==> src/rtl/bus_arbiter.sv <==
// Two-port shared-memory arbiter: fetch (IF) and data (MEM) sides share one bus,
// one outstanding transaction, alternating priority, wait-state timeout abort.
module bus_arbiter #(
  parameter int unsigned TIMEOUT = 16
) (
  input  logic        clk,
  input  logic        rst,
  input  logic        if_ce_i,
  input  logic [31:0] if_addr_i,
  output logic [31:0] if_rdata_o,
  output logic        if_stallreq_o,
  input  logic        mem_ce_i,
  input  logic        mem_we_i,
  input  logic [31:0] mem_addr_i,
  input  logic [31:0] mem_wdata_i,
  output logic [31:0] mem_rdata_o,
  output logic        mem_stallreq_o,
  output logic        bus_req_o,
  output logic        bus_we_o,
  output logic [31:0] bus_addr_o,
  output logic [31:0] bus_wdata_o,
  input  logic [31:0] bus_rdata_i,
  input  logic        bus_ack_i,
  output logic        err_o
);

  localparam int unsigned DW = 32;
  localparam int unsigned CW = 8;
  localparam logic [CW-1:0] CNT_LAST = CW'(TIMEOUT - 1);

  typedef enum logic [1:0] {
    IDLE   = 2'd0,
    BUSY_M = 2'd1,
    BUSY_I = 2'd2
  } state_e;

  state_e        state_q, state_d;
  logic [CW-1:0] cnt_q, cnt_d;
  logic          last_mem_q, last_mem_d;
  logic          if_done_q, if_done_d;
  logic          mem_done_q, mem_done_d;
  logic [DW-1:0] if_rdata_q, if_rdata_d;
  logic [DW-1:0] mem_rdata_q, mem_rdata_d;
  logic          bus_req_q, bus_req_d;
  logic          bus_we_q, bus_we_d;
  logic [DW-1:0] bus_addr_q, bus_addr_d;
  logic [DW-1:0] bus_wdata_q, bus_wdata_d;
  logic          err_q, err_d;
  logic          if_elig, mem_elig, grant_mem;

  // A port that just completed sits out one cycle so a held ce cannot replay a store.
  assign if_elig   = if_ce_i & ~if_done_q;
  assign mem_elig  = mem_ce_i & ~mem_done_q;
  assign grant_mem = mem_elig & ~(if_elig & last_mem_q);

  always_comb begin
    state_d     = state_q;
    cnt_d       = cnt_q;
    last_mem_d  = last_mem_q;
    if_done_d   = 1'b0;
    mem_done_d  = 1'b0;
    if_rdata_d  = if_rdata_q;
    mem_rdata_d = mem_rdata_q;
    bus_req_d   = bus_req_q;
    bus_we_d    = bus_we_q;
    bus_addr_d  = bus_addr_q;
    bus_wdata_d = bus_wdata_q;
    err_d       = 1'b0;

    unique case (state_q)
      IDLE: begin
        if (grant_mem) begin
          state_d     = BUSY_M;
          cnt_d       = '0;
          bus_req_d   = 1'b1;
          bus_we_d    = mem_we_i;
          bus_addr_d  = mem_addr_i;
          bus_wdata_d = mem_wdata_i;
        end else if (if_elig) begin
          state_d     = BUSY_I;
          cnt_d       = '0;
          bus_req_d   = 1'b1;
          bus_we_d    = 1'b0;
          bus_addr_d  = if_addr_i;
          bus_wdata_d = '0;
        end
      end
      BUSY_M, BUSY_I: begin
        if (bus_ack_i || cnt_q == CNT_LAST) begin
          state_d    = IDLE;
          bus_req_d  = 1'b0;
          bus_we_d   = 1'b0;
          last_mem_d = (state_q == BUSY_M);
          err_d      = ~bus_ack_i;
          if (state_q == BUSY_M) begin
            mem_done_d  = 1'b1;
            mem_rdata_d = bus_ack_i ? bus_rdata_i : '0;
          end else begin
            if_done_d  = 1'b1;
            if_rdata_d = bus_ack_i ? bus_rdata_i : '0;
          end
        end else begin
          cnt_d = cnt_q + CW'(1);
        end
      end
      default: state_d = IDLE;
    endcase
  end

  always_ff @(posedge clk or negedge rst) begin
    if (!rst) begin
      state_q     <= IDLE;
      cnt_q       <= '0;
      last_mem_q  <= 1'b0;
      if_done_q   <= 1'b0;
      mem_done_q  <= 1'b0;
      if_rdata_q  <= '0;
      mem_rdata_q <= '0;
      bus_req_q   <= 1'b0;
      bus_we_q    <= 1'b0;
      bus_addr_q  <= '0;
      bus_wdata_q <= '0;
      err_q       <= 1'b0;
    end else begin
      state_q     <= state_d;
      cnt_q       <= cnt_d;
      last_mem_q  <= last_mem_d;
      if_done_q   <= if_done_d;
      mem_done_q  <= mem_done_d;
      if_rdata_q  <= if_rdata_d;
      mem_rdata_q <= mem_rdata_d;
      bus_req_q   <= bus_req_d;
      bus_we_q    <= bus_we_d;
      bus_addr_q  <= bus_addr_d;
      bus_wdata_q <= bus_wdata_d;
      err_q       <= err_d;
    end
  end

  assign if_rdata_o     = if_rdata_q;
  assign mem_rdata_o    = mem_rdata_q;
  assign if_stallreq_o  = if_ce_i & ~if_done_q;
  assign mem_stallreq_o = mem_ce_i & ~mem_done_q;
  assign bus_req_o      = bus_req_q;
  assign bus_we_o       = bus_we_q;
  assign bus_addr_o     = bus_addr_q;
  assign bus_wdata_o    = bus_wdata_q;
  assign err_o          = err_q;

endmodule
==> config.mk <==
export PLATFORM = ihp-sg13g2
export DESIGN_NAME = bus_arbiter
export DESIGN_NICKNAME = d
export VERILOG_FILES = /design/src/rtl/bus_arbiter.sv
export SDC_FILE = /design/constraint.sdc
export NUM_CORES = 1
export LEC_CHECK = 0
export BUFFER_PORTS_ARGS = -buffer_cell sg13g2_buf_2
export CAP_MARGIN = 20
export CORE_MARGIN = 24
export CORE_UTILIZATION = 30
export CTS_CLUSTER_DIAMETER = 30
export DETAILED_ROUTE_END_ITERATION = 8
export GPL_TIMING_DRIVEN = 0
export PLACE_DENSITY = 0.56
export SYNTH_ARGS = -nofsm -noshare
export SYNTH_HDL_FRONTEND = slang
export SYNTH_SLANG_ARGS = --single-unit
export TNS_END_PERCENT = 30
==> constraint.sdc <==
create_clock -name clk -period 1.3 [get_ports clk]
set_input_delay 0.26 -clock clk [delete_from_list [all_inputs] [get_ports clk]]
set_output_delay 0.26 -clock clk [all_outputs]
set_load 0.02 [all_outputs]
==> ihp-sg13g2_excerpts/config.mk <==
# Excerpt of ihp-sg13g2/config.mk
# A value set with ?= is a default, which the design's own settings replace.
export DONT_USE_CELLS += \
sg13g2_lgcp_1 \
sg13g2_sighold \
sg13g2_slgcp_1 \
sg13g2_dfrbp_2
export IO_PLACER_V ?= Metal2
export IO_PLACER_H ?= Metal3
export CORE_MARGIN ?= 17.5
export PLACE_DENSITY ?= 0.65
export MIN_ROUTING_LAYER    ?= Metal2
export MAX_ROUTING_LAYER    ?= Metal5
==> ihp-sg13g2_excerpts/tech.lef <==
# Excerpt of ihp-sg13g2/lef/sg13g2_tech.lef
LAYER Metal2
  TYPE ROUTING ;
  DIRECTION VERTICAL ;
  PITCH 0.48 ;
  WIDTH 0.20 ;
END Metal2
LAYER Metal3
  TYPE ROUTING ;
  DIRECTION HORIZONTAL ;
  PITCH 0.42 ;
  WIDTH 0.20 ;
END Metal3
LAYER Metal4
  TYPE ROUTING ;
  DIRECTION VERTICAL ;
  PITCH 0.48 ;
  WIDTH 0.20 ;
END Metal4
LAYER Metal5
  TYPE ROUTING ;
  DIRECTION HORIZONTAL ;
  PITCH 0.42 ;
  WIDTH 0.20 ;
END Metal5
# Excerpt of ihp-sg13g2/lef/sg13g2_stdcell.lef
SITE CoreSite
  CLASS CORE ;
  SIZE 0.48 BY 3.78 ;
END CoreSite
==> ihp-sg13g2_excerpts/setRC.tcl <==
# Excerpt of ihp-sg13g2/setRC.tcl
# Resistance in kohm and capacitance in pF, per um of wire. Final timing uses extracted values instead.
set_layer_rc -layer Metal2 -resistance 2.53519E-03 -capacitance 1.69121E-04
set_layer_rc -layer Metal3 -resistance 1.54329E-03 -capacitance 1.82832E-04
set_layer_rc -layer Metal4 -resistance 6.31424E-04 -capacitance 1.66454E-04
set_layer_rc -layer Metal5 -resistance 6.84051E-04 -capacitance 8.57431E-05
set_wire_rc -signal -resistance 2.07259E-03 -capacitance 1.73072E-04
set_wire_rc -clock -resistance 2.48603E-03 -capacitance 1.44812E-04
==> ihp-sg13g2_excerpts/cells.lib <==
/* Parts of the Liberty data used for synthesis and timing (excerpt, values as in the source).
   Cells: for some kinds of gate, the type with the most total area after synthesis (run 1). It also
   covers part of the worst setup path after layout (run 1). Delay tables are given for some arcs of
   that path, cut to the rows and columns near its slews and loads. Other cells, attributes and
   tables are omitted. */
/* ihp-sg13g2/lib/sg13g2_stdcell_typ_1p20V_25C.lib */
library (sg13g2_stdcell_typ_1p20V_25C) {
  delay_model : table_lookup;
  capacitive_load_unit (1,pf);
  leakage_power_unit : "1pW";
  time_unit : "1ns";
  voltage_unit : "1V";
  nom_temperature : 25;
  nom_voltage : 1.2;
  operating_conditions (sg13g2_stdcell_typ_1p20V_25C) {
    process : 1;
    temperature : 25;
    voltage : 1.2;
  }
  lu_table_template (TIMING_DELAY_7x7ds1) {
    variable_1 : input_net_transition;
    variable_2 : total_output_net_capacitance;
  }
  cell (sg13g2_a22oi_1) {
    area : 10.8486;
    cell_leakage_power : 138.865;
    pin (Y) {
      direction : "output";
      function : "!((A1*A2)+(B1*B2))";
      max_capacitance : 0.3;
    }
    pin (A1) {
      direction : "input";
      capacitance : 0.00310361;
      rise_capacitance : 0.00308057;
      fall_capacitance : 0.00312665;
    }
    pin (A2) {
      direction : "input";
      capacitance : 0.00309569;
      rise_capacitance : 0.00314706;
      fall_capacitance : 0.00304433;
    }
    pin (B1) {
      direction : "input";
      capacitance : 0.00303787;
      rise_capacitance : 0.00317505;
      fall_capacitance : 0.0029007;
    }
    pin (B2) {
      direction : "input";
      capacitance : 0.00301539;
      rise_capacitance : 0.00307879;
      fall_capacitance : 0.002952;
    }
  }
  cell (sg13g2_and4_1) {
    area : 14.5152;
    pin (X) {
      direction : "output";
      function : "(A*B*C*D)";
      max_capacitance : 0.3;
      timing () {
        related_pin : "C";
        timing_sense : positive_unate;
        timing_type : combinational;
        cell_rise (TIMING_DELAY_7x7ds1) {
          index_1 ("0.0186, 0.0966, 0.174");
          index_2 ("0.001, 0.0234, 0.039");
          values ( \
            "0.135677, 0.218892, 0.264012", \
            "0.163985, 0.247489, 0.292928", \
            "0.185561, 0.270213, 0.315775" \
          );
        }
      }
    }
    pin (A) {
      direction : "input";
      capacitance : 0.00236977;
      rise_capacitance : 0.0023564;
      fall_capacitance : 0.00238314;
    }
    pin (B) {
      direction : "input";
      capacitance : 0.00249579;
      rise_capacitance : 0.00253026;
      fall_capacitance : 0.00246131;
    }
    pin (C) {
      direction : "input";
      capacitance : 0.00249119;
      rise_capacitance : 0.00253497;
      fall_capacitance : 0.00244741;
    }
    pin (D) {
      direction : "input";
      capacitance : 0.00249915;
      rise_capacitance : 0.00255237;
      fall_capacitance : 0.00244592;
    }
  }
  cell (sg13g2_buf_8) {
    area : 23.5872;
    pin (X) {
      direction : "output";
      function : "A";
      max_capacitance : 2.4;
      timing () {
        related_pin : "A";
        timing_sense : positive_unate;
        timing_type : combinational;
        cell_rise (TIMING_DELAY_7x7ds1) {
          index_1 ("0.0186, 0.0966");
          index_2 ("0.001, 0.1872");
          values ( \
            "0.0558704, 0.128711", \
            "0.0936785, 0.167695" \
          );
        }
      }
    }
    pin (A) {
      direction : "input";
      capacitance : 0.00856578;
      rise_capacitance : 0.00870885;
      fall_capacitance : 0.00842272;
    }
  }
  cell (sg13g2_dfrbpq_1) {
    area : 48.9888;
    cell_leakage_power : 510.516;
    pin (Q) {
      direction : "output";
      function : "IQ";
      max_capacitance : 0.3;
      timing () {
        related_pin : "CLK";
        timing_sense : non_unate;
        timing_type : rising_edge;
        cell_rise (TIMING_DELAY_7x7ds1) {
          index_1 ("0.0186, 0.0966");
          index_2 ("0.001, 0.0234");
          values ( \
            "0.156312, 0.221556", \
            "0.193883, 0.259702" \
          );
        }
      }
    }
    pin (CLK) {
      direction : "input";
      capacitance : 0.00276968;
      rise_capacitance : 0.00296935;
      fall_capacitance : 0.00253673;
    }
    pin (D) {
      direction : "input";
      capacitance : 0.00141962;
      rise_capacitance : 0.00140953;
      fall_capacitance : 0.00142972;
    }
    pin (RESET_B) {
      direction : "input";
      capacitance : 0.00508666;
      rise_capacitance : 0.00509659;
      fall_capacitance : 0.00507838;
    }
    ff (IQ,IQN) {
      clear : "RESET_B'";
      clocked_on : "CLK";
      next_state : "D";
    }
  }
  cell (sg13g2_nand2_1) {
    area : 7.2576;
    cell_leakage_power : 81.2456;
    pin (Y) {
      direction : "output";
      function : "!(A*B)";
      max_capacitance : 0.3;
    }
    pin (A) {
      direction : "input";
      capacitance : 0.00288593;
      rise_capacitance : 0.00292764;
      fall_capacitance : 0.00284422;
    }
    pin (B) {
      direction : "input";
      capacitance : 0.00297812;
      rise_capacitance : 0.00309603;
      fall_capacitance : 0.0028602;
    }
  }
  cell (sg13g2_o21ai_1) {
    area : 9.072;
    cell_leakage_power : 126.64;
    pin (Y) {
      direction : "output";
      function : "!((A1+A2)*B1)";
      max_capacitance : 0.3;
      timing () {
        related_pin : "A2";
        timing_sense : negative_unate;
        timing_type : combinational;
        cell_rise (TIMING_DELAY_7x7ds1) {
          index_1 ("0.0966, 0.174, 0.3294");
          index_2 ("0.001, 0.0234, 0.039");
          values ( \
            "0.0878974, 0.251992, 0.359716", \
            "0.108542, 0.286795, 0.394957", \
            "0.138326, 0.351492, 0.466028" \
          );
        }
      }
    }
    pin (A1) {
      direction : "input";
      capacitance : 0.00337155;
      rise_capacitance : 0.00346418;
      fall_capacitance : 0.00327892;
    }
    pin (A2) {
      direction : "input";
      capacitance : 0.0033406;
      rise_capacitance : 0.00352754;
      fall_capacitance : 0.00315366;
    }
    pin (B1) {
      direction : "input";
      capacitance : 0.00320963;
      rise_capacitance : 0.00329962;
      fall_capacitance : 0.00311964;
    }
  }
}
; ---- Word level (Yosys, flattened, before mapping)
; Index checks and enable logic that the tools add are counted.
[classes]
n_addsub = 1
n_mul = 0
div = 0
n_lt_le_gt_ge = 0
eq_ne = 6
n_shift = 0
muxes = 28
bitwise_logic = 9
reduce_logical = 12
[ops]
columns = operator, count
row1 = 2-to-1 mux 32 bit, 5
row2 = 2-to-1 mux 8 bit, 3
row3 = case mux 8 bit (2 select lines), 1
row4 = 2-to-1 mux 1 bit, 13
row5 = AND reduction 3 bit, 4
row6 = "adder 8 x 1 -> 8 bit, second input constant", 1
row7 = "equality test 8 x 4 -> 1 bit, second input constant", 1
row8 = 2-to-1 mux 2 bit, 3
row9 = AND reduction 2 bit, 3
row10 = inverter 1 bit, 5
row11 = bitwise AND 1 bit, 4
row12 = "!= test 2 bit, second input constant", 2
row13 = case mux 1 bit (2 select lines), 2
row14 = case mux 2 bit (2 select lines), 1
row15 = nonzero test 2 bit, 2
row16 = "!= test 3 bit, second input constant", 1
row17 = "equality test 2 x 1 -> 1 bit, second input constant", 1
row18 = "equality test 2 bit, second input constant", 1
row19 = zero test 2 bit, 1
row20 = OR reduction 2 bit, 1
row21 = logical OR 1 bit, 1
[word_totals]
ff_bits = 144
latchBits = 0
mem_bits_rw = 0
rom_bits = 0
input_bits = 134
output_inout_bits = 133
word_cells = 68
mem_count = 0

; ---- Logic depth before layout (Yosys ltp)
; Gate-level depths: netlist (run 1).
[logic_depth]
depth_word = 7
mapped_depth = 8
depth_no_buf = 5

; ---- Least setup slack after synthesis (run 1)
; Ideal clock, no wire load.
[synth_timing]
path_kind = input port to flip-flop
from = in mem_ce_i
to = reg bus_we_q, in the netlist bus_we_o
setup_ns = 0.128
arrival_ns = 0.970
t_required_ns = 1.172
setup_slack_ns = 0.202
stages = 8
path_buffers = 3
path_cell_list = nand2b_1 inv_1 and3_1 buf_1 buf_2 buf_2 nand2_1 o21ai_1
[synth_via]
elab_chain_len = 4
elab_cells_between_ends = 6
cone_classes = eq/ne: 1 / mux: 2 / bitwise: 2 / reduce/logical: 1
[synth_lines]
columns = element, line
row1 = "start, declared", 12  ; input logic mem_ce_i,
row2 = bitwise AND 1 bit *, -
row3 = via mem_stallreq_o, 17  ; output logic mem_stallreq_o,
row4 = bitwise AND 1 bit *, 54  ; assign grant_mem = mem_elig & ~(if_elig & last_mem_q);
row5 = != test 3 bit (no line) or 2-to-1 mux 1 bit (tied branches), -
row6 = AND reduction 3 bit (no line) or case mux 1 bit (2 select lines) (tied branches), -
row7 = "end signal, assigned", 133  ; bus_we_q <= bus_we_d;
row8 = "end, declared", 45  ; logic bus_we_q, bus_we_d;
; Mark *: on every way through the listed nets, which the timed path passes. The rest lies on a longest branch.
; A chain may end at the register's enable or synchronous reset.

; ---- Worst setup path in the final report (run 1)
[layout_timing]
from = reg cnt_q[1]
to = reg if_rdata_q[11], in the netlist if_rdata_o[11]
[layout_via]
elab_chain_len = 3
[layout_lines]
columns = element, line
row1 = "start, declared", 38  ; logic [CW-1:0] cnt_q, cnt_d;
row2 = "start signal, assigned", 126  ; cnt_q <= cnt_d;
row3 = equality test 8 x 4 -> 1 bit, 89  ; if (bus_ack_i || cnt_q == CNT_LAST) begin
row4 = logical OR 1 bit, 89
row5 = AND reduction 3 bit (no line), -
row6 = "end signal, assigned", 130  ; if_rdata_q <= if_rdata_d;
row7 = "end, declared", 42  ; logic [DW-1:0] if_rdata_q, if_rdata_d;
; Every way passes these cells.

; ---- The excerpt's cells in the synthesized netlist (run 1)
[synth_cell_usage]
columns = cell_type, count, area_um2
row1 = dfrbpq_1, 144, 7054.4
row2 = o21ai_1, 137, 1242.9
row3 = nand2_1, 105, 762.0
row4 = a22oi_1, 32, 347.2
row5 = buf_8, 1, 23.6
row6 = and4_1, 1, 14.5
row7 = other types (21), 203, 1732.8
row8 = total, 623, 11177.3

; ---- Cell delays on the worst setup path of the routed design (run 1)
; Loads are pin plus wire capacitance. Wire resistance can move a delay away from a plain table lookup.
[layout_launch]
path_kind = flip-flop to flip-flop
launch_clock_arrival_ns = 0.3671
[layout_path_arcs]
columns = cell_type, pins, edges, wire_delay_in_ns, in_slew_ns, fanout, load_pF, cell_delay_ns
row1 = dfrbpq_1, CLK->Q, rise->rise, 0.0000, 0.0254, 1, 0.0090, 0.1830
row2 = buf_8, A->X, rise->rise, 0.0000, 0.0464, 7, 0.0293, 0.0803
row3 = and4_1, C->X, rise->rise, 0.0004, 0.0285, 2, 0.0136, 0.1858
row4 = a21oi_2, A1->Y, rise->fall, 0.0003, 0.0782, 4, 0.0293, 0.1240
row5 = buf_1, A->X, fall->fall, 0.0004, 0.1142, 3, 0.0164, 0.1291
row6 = buf_1, A->X, fall->fall, 0.0001, 0.0607, 8, 0.0476, 0.1802
row7 = o21ai_1, A2->Y, fall->rise, 0.0006, 0.1518, 1, 0.0053, 0.1358
row8 = o21ai_1, B1->Y, rise->fall, 0.0000, 0.1044, 1, 0.0037, 0.0666
[layout_path_end]
arrival_ns = 1.4537
t_required_ns = 1.5388
setup_slack_ns = 0.0851

==> results.sh, run 1 <==
export IMPL_run_status="complete, but fails checks"
export IMPL_failed_checks="fanout limit"
export IMPL_cts_root_buf="buf_8"
export IMPL_fin_area_sq_um=15980
export IMPL_crit_buf_inv=3
export IMPL_drive_above_1_share=0.3519
export IMPL_skew_ns=0.006097
export IMPL_finalCritPeriodShare=0.9345
export IMPL_critical_path_class="flop to flop"
export IMPL_drv_slew=0
export IMPL_yosysMostFrequentCell="dfrbpq_1"
export IMPL_post_place_ws_ns=-0.4971
export IMPL_r2r_end="if_rdata_o[11]"
export IMPL_syn_avg_cell_area_sq_um=17.94
export IMPL_hp_start="mem_we_i"
export IMPL_grt_pass1_vias=6542
export IMPL_core_area_sq_um=36470
export IMPL_clk_pin_slew_ns=0.03
export IMPL_hold_depth=3
export IMPL_hp_class="input pin to flop"
export IMPL_worstMarginPinSlew_ns=0.3615
export IMPL_synth_cell_types=27
export IMPL_nets=1146
export IMPL_cts_tree="built"
export IMPL_rows=50
export IMPL_synth_top_flop_cell="dfrbpq_1"
export IMPL_clock_latency_ns=0.37
export IMPL_synth_fp_nets=757
export IMPL_dp_hpwl_um=28340
export IMPL_ctsHoldBuffers=0
export IMPL_dpl_cell_area_sq_um=14110
export IMPL_die_h_um=241.0
export IMPL_ys_seq_area_frac=0.6311
export IMPL_port_buffers=265
export IMPL_critPathMaxFanout=8
export IMPL_min_to="bus_we_o"
export IMPL_critical_path_top_delay_family="buffers and inverters"
export IMPL_min_period_ns=1.215
export IMPL_ir_worst_vdd_v=0.01986
export IMPL_rr_startpoint="cnt_q[1]"
export IMPL_power_mw=20.43
export IMPL_layout_setup_ws_ns=0.08512
export IMPL_ff_latch_area_sq_um=7054
export IMPL_synth_cells=623
export IMPL_reg2reg_depth=7
export IMPL_timing_fmax_mhz=823.1
export IMPL_vias=5946
export IMPL_power_density_nw_per_um2=1278
export IMPL_stdcell_count=1026
export IMPL_placed_cells=960
export IMPL_start_util=0.3065
export IMPL_clockBufferDepth=3
export IMPL_cp_end_kind="flop"
export IMPL_first_iter_violations=214
export IMPL_io_pins=267
export IMPL_syn_area_sq_um=11180
export IMPL_cts_made_buffers=49
export IMPL_relSlewSlack=0.8558
export IMPL_fp_dieW_um=241.0
export IMPL_cts_htree_levels=5
export IMPL_dr_pass1_iters=4
export IMPL_yosys_warnings=1
export IMPL_grt_pass1_wl_um=50230
export IMPL_die_area_sq_um=58100
export IMPL_grt_max_degree=17
export IMPL_ys_seq_elements=144
export IMPL_regToRegSetupSlack_ns=0.09
export IMPL_start_kind="flop"
export IMPL_drc=0
export IMPL_insertedDiodeCount=0
export IMPL_cap_violations=0
export IMPL_crit_required_ns=1.54
export IMPL_power_leakage_nw=1393
export IMPL_cp_cell_sequence="buf_8 > and4_1 > a21oi_2 > buf_1 > buf_1 > o21ai_1 > o21ai_1"
export IMPL_antenna_found_initial=0
export IMPL_slowest_delay_ns=0.19
export IMPL_num_tap_cells=0
export IMPL_totalWireLength_um=35070
export IMPL_grt_total_usage=0.07786
export IMPL_grt_remaining_overflow=0
export IMPL_synth_commonest_cells="dfrbpq_1, o21ai_1, nand2_1"
export IMPL_cp_arrival_ns=1.45
export IMPL_numClockSinks=144
export IMPL_crit_path_top_delay_cell="and4_1"
export IMPL_hold_viol=0
export IMPL_area_growth_pct=42.96
export IMPL_yosys_area_top_type="dfrbpq_1"
export IMPL_routedWlPerCell_um=34.18
export IMPL_fanout_violations=1
export IMPL_multiInputGateArea_sq_um=3471
export IMPL_vias_per_cell=5.795
export IMPL_yosys_top_cells_area="dfrbpq_1, o21ai_1, nand2_1"
export IMPL_final_setup_viol_count=0
export IMPL_yosys_area_top_type_share=0.6311
export IMPL_globalplace_congestion=0.6168
export IMPL_drtAntennaViolNets=0
export IMPL_fillers=2242
==> layout by cell type, fill, tap and decap left out, types with 4 or more instances in the layout <==
master	count
buf_8	38
inv_1	54
o21ai_1	137
nand3b_1	4
nor3_1	4
nand3_1	71
nor2_1	6
buf_2	288
nand2b_1	7
a21o_1	4
a22oi_1	32
buf_4	12
dfrbpq_1	144
nand2_1	105
buf_16	19
buf_1	85
==> stage by stage <==
step	setup TNS (ns)	util	hold WS, ns
after detailed placement	-24.18	0.3868	0.2828
after floorplan	0	-	0.2914
final	0	0.4382	0.05411
after global routing	-0.02076	0.4382	0.03810
after CTS	-0.003075	0.4325	0.02983
after global placement	-150.43	0.3724	0.2788
==> worst max path at each step <==
stage | startpoint | endpoint | cells past startpoint
global route | cnt_q[1] | if_rdata_o[19] | 9
detailed placement | bus_ack_i | if_rdata_o[21] | 10
global placement | rst | bus_wdata_o[18] | 1
CTS | cnt_q[1] | if_rdata_o[21] | 10
finish | cnt_q[1] | if_rdata_o[11] | 7
floorplan | mem_ce_i | bus_we_o | 8
==> per-layer routing <==
metal / up-vias / global-route usage / routed length [um] / part of all wire
Metal5: - / 0 / 2 / 0.000057
Metal4: 2 / 0 / 275 / 0.0078
Metal3: 55 / 0.1489 / 18860 / 0.54
Metal2: 2838 / 0.1630 / 15930 / 0.45
Metal1: 3051 / - / - / -
==> tightest hold or removal path: stages <==
cell	delay, ns
buf_2	0.06
nand2_1	0.03
o21ai_1	0.04
==> layout make-up <==
type                            instances  share of cell area
Inverter                               38             0.01294
Sequential cell                       144              0.4414
Buffer                                 53             0.03134
Timing Repair Buffer                  340              0.1975
Clock buffer                           49             0.09412
Clock inverter                         16            0.005450
Multi-Input combinational cell        386              0.2172
==> sequential cells by signal, summed over array words and instances, names as in the netlist <==
name,count
mem_done_q,1
last_mem_q,1
mem_rdata_o,32
bus_we_o,1
cnt_q,8
bus_addr_o,32
state_q,2
bus_req_o,1
if_done_q,1
bus_wdata_o,32
if_rdata_o,32
err_o,1
==> logic make-up (layout without fill, tap and decap cells) <==
group	count (synthesis)	in the layout	share of synthesized area
XOR/XNOR	2	2	0.002597
flip-flops	144	144	0.6311
buffers and inverters	93	496	0.05941
multiplexers	2	2	0.003247
AO/OA/AOI/OAI	176	176	0.1497
AND/OR/NAND/NOR	206	206	0.1539
==> repair_timing <==
item,in CTS,in global routing
endpoints found under the hold margin,0,0
gates resized for setup,24,32
pin swaps,2,2
setup buffers,1,2
endpoints found under the setup margin,81,97
==> report_power, final <==
group	switching [mW]	total, mW	internal (mW)
combinational	3.72	5.93	2.22
sequential	0.590	9.18	8.59
clock	1.62	5.31	3.68
Power figures use the tool's default switching activity.
==> run 2: changes to the inputs <==
==> config.mk (replaced) <==
export PLATFORM = ihp-sg13g2
export DESIGN_NAME = bus_arbiter
export DESIGN_NICKNAME = d
export VERILOG_FILES = /design/src/rtl/bus_arbiter.sv
export SDC_FILE = /design/constraint.sdc
export NUM_CORES = 1
export LEC_CHECK = 0
export CAP_MARGIN = 20
export CORE_UTILIZATION = 30
export CTS_CLUSTER_DIAMETER = 30
export DETAILED_ROUTE_END_ITERATION = 8
export DONT_BUFFER_PORTS = 1
export GPL_TIMING_DRIVEN = 0
export PLACE_DENSITY = 0.49
export SYNTH_ARGS = -nofsm -noshare
export SYNTH_HDL_FRONTEND = slang
export SYNTH_SLANG_ARGS = --single-unit
export TNS_END_PERCENT = 30
==> constraint.sdc (replaced) <==
create_clock -name clk -period 1.1 [get_ports clk]
set_input_delay 0.22 -clock clk [delete_from_list [all_inputs] [get_ports clk]]
set_output_delay 0.22 -clock clk [all_outputs]
set_load 0.02 [all_outputs]
==> run 2 against run 1 <==
The run ends with hold timing, fanout limit, setup timing unresolved. Utilization up 2.3 points. Setup slack worse by 0.12 ns. Combinational power down 9.9%. Non-clock buffer count down 133. Design area up 5.0%. Register-to-register slack worse by 0.12 ns. Fmax up 6.8%. Highest routed layer unchanged.
==> results.sh, run 2 (same netlist as run 1, synthesis figures left out) <==
export IMPL_run_status="complete, but fails checks"
export IMPL_globalplace_congestion=0.5888
export IMPL_num_tap_cells=0
export IMPL_final_cell_mix="o21ai_1, dfrbpq_1, dlygate4sd3_1"
export IMPL_die_area_sq_um=52000
export IMPL_start_util=0.3073
export IMPL_clk_pin_slew_ns=0.03
export IMPL_fanout_violations=1
export IMPL_rr_startpoint="cnt_q[3]"
export IMPL_critical_path_top_delay_family="buffers and inverters"
export IMPL_final_setup_viol_count=12
export IMPL_die_h_um=228.0
export IMPL_first_iter_violations=372
export IMPL_port_buffers=0
export IMPL_min_period_ns=1.138
export IMPL_ff_latch_area_sq_um=7071
export IMPL_multiInputGateArea_sq_um=3547
export IMPL_sw_frac_of_total=0.2881
export IMPL_drv_slew=0
export IMPL_vias_per_cell=6.513
export IMPL_dr_pass1_iters=4
export IMPL_p_switching_mw=6.989
export IMPL_fp_dieW_um=228.0
export IMPL_timing_fmax_mhz=878.8
export IMPL_ir_worst_vdd_v=0.03563
export IMPL_relSlewSlack=0.8992
export IMPL_insertedDiodeCount=0
export IMPL_grt_max_degree=143
export IMPL_post_place_ws_ns=-0.7246
export IMPL_power_frac_comb=0.220
export IMPL_hold_ws_ns=-0.02272
export IMPL_area_growth_pct=50.15
export IMPL_fillers=1999
export IMPL_finalCritPeriodShare=1.034
export IMPL_grt_pass1_wl_um=49770
export IMPL_p_clk_frac=0.260
export IMPL_rows=50
export IMPL_slowest_delay_ns=0.20
export IMPL_cap_violations=0
export IMPL_clock_latency_ns=0.36
export IMPL_io_pins=267
export IMPL_wl_metal2_um=17340
export IMPL_cts_made_buffers=49
export IMPL_drive_above_1_share=0.1859
export IMPL_grt_remaining_overflow=0
export IMPL_start_kind="flop"
export IMPL_crit_required_ns=1.34
export IMPL_routedWlPerCell_um=39.19
export IMPL_layout_setup_ws_ns=-0.03792
export IMPL_failed_checks="hold timing, fanout limit, setup timing"
export IMPL_regToRegSetupSlack_ns=-0.04
export IMPL_power_density_nw_per_um2=1445
export IMPL_cp_end_kind="flop"
export IMPL_rsz0062_at_grt="true"
export IMPL_worstMarginPinSlew_ns=0.2527
export IMPL_hp_class="input pin to async pin"
export IMPL_p_int_mw=17.27
export IMPL_hold_viol=5
export IMPL_cts_htree_levels=5
export IMPL_crit_buf_inv=4
export IMPL_drtAntennaViolNets=0
export IMPL_nets=1013
export IMPL_grt_pass1_vias=6007
export IMPL_power_leakage_nw=1409
export IMPL_p_seq_frac=0.520
export IMPL_cts_root_buf="buf_8"
export IMPL_wl_metal3_um=16970
export IMPL_fin_util=0.4614
export IMPL_skew_ns=0.004019
export IMPL_critical_path_class="flop to flop"
export IMPL_fin_setup_tns_ns=-0.2013
export IMPL_r2r_end="cnt_q[1]"
export IMPL_clockBufferDepth=3
export IMPL_grt_total_usage=0.08578
export IMPL_cp_cell_sequence="and4_1 > buf_2 > a221oi_1 > buf_2 > buf_8 > buf_1 > o21ai_1 > nand3_1"
export IMPL_cp_arrival_ns=1.38
export IMPL_layout_commonest_cell="o21ai_1"
export IMPL_antenna_found_initial=0
export IMPL_core_area_sq_um=36380
export IMPL_vias=5816
export IMPL_dp_hpwl_um=23950
export IMPL_numClockSinks=144
export IMPL_crit_path_top_delay_cell="dfrbpq_2"
export IMPL_cp_common_cell="buf_2"
export IMPL_wl_metal4_um=601
export IMPL_drc=0
export IMPL_reg2reg_depth=8
export IMPL_critPathMaxFanout=5
export IMPL_totalWireLength_um=35000
export IMPL_cts_tree="built"
run 2: changes by cell type in the layout (fill, tap and decap cells not counted), moves of 4 or more:
cell           change
buf_2            -262
dlygate4sd3_1    +130
buf_1             -40
buf_16            +17
buf_8             +17
dfrbpq_1           -9
dfrbpq_2           +9
nand2_1            -9
nand2_2            +9
buf_4              +5
nand2b_1           -4
nand2b_2           +4
run 2: area by class of cell:
| cell class | instances | area share |
|---|---|---|
| clock buffer | 49 | 0.08961 |
| buffer | 49 | 0.05340 |
| inverter | 38 | 0.01297 |
| timing repair buffer | 211 | 0.2062 |
| multi-input combinational | 386 | 0.2113 |
| sequential | 144 | 0.4213 |
| clock inverter | 16 | 0.005189 |
run 2: metal layers:
layer / part of all wire / vias up / global-route usage
Metal5: 0.0025 / - / 0
Metal3: 0.48 / 138 / 0.1491
Metal2: 0.50 / 2873 / 0.1969
Metal1: - / 2791 / -
Metal4: 0.017 / 14 / 0.001347
run 2: power by group through the flow:
stage	Clock (mW)	Sequential, mW	Combinational [mW]
3_5_place_dp	0	12.6	3.48
5_1_grt	6.67	12.8	5.86
6_report	6.30	12.6	5.34
3_3_place_gp	0	12.6	3.07
2_1_floorplan	0	12.0	2.37
4_1_cts	6.39	12.6	4.27
run 2: worst max-delay path by stage:
stage	from	end	slack, ns	cells past startpoint
final	cnt_q[3]	cnt_q[1]	-0.04	8
after CTS	cnt_q[1]	if_rdata_o[29]	-0.1	10
after global routing	cnt_q[3]	cnt_q[1]	-0.13	8
after detailed placement	bus_ack_i	if_rdata_o[29]	-0.72	10
after floorplan	mem_ce_i	bus_we_o	0.04	8
after global placement	mem_ce_i	bus_we_o	-0.19	8
run 2: metrics by stage:
step                total power [mW]  std cells  cell area (sq um)
finish                         24.26        893              16790
global route                   25.33        893              16790
CTS                            23.25        873              15810
detailed placement             16.11        666              11490
global placement               15.69        623              11180
floorplan                      14.33        623              11180
run 2: worst register-to-register path: stages, from the launching register on:
cell      delay [ns]
dfrbpq_2        0.20
and4_1          0.20
buf_2           0.10
a221oi_1        0.09
buf_2           0.11
buf_8           0.08
buf_1           0.06
o21ai_1         0.10
nand3_1         0.08
run 2: repair_timing:
action | in CTS | in global routing
hold buffers | 129 | 1
setup buffers | 16 | 19
hold endpoints to repair | 130 | 1
endpoints found under the setup margin | 141 | 133
pin swaps | 19 | 47
gates resized for setup | 102 | 106
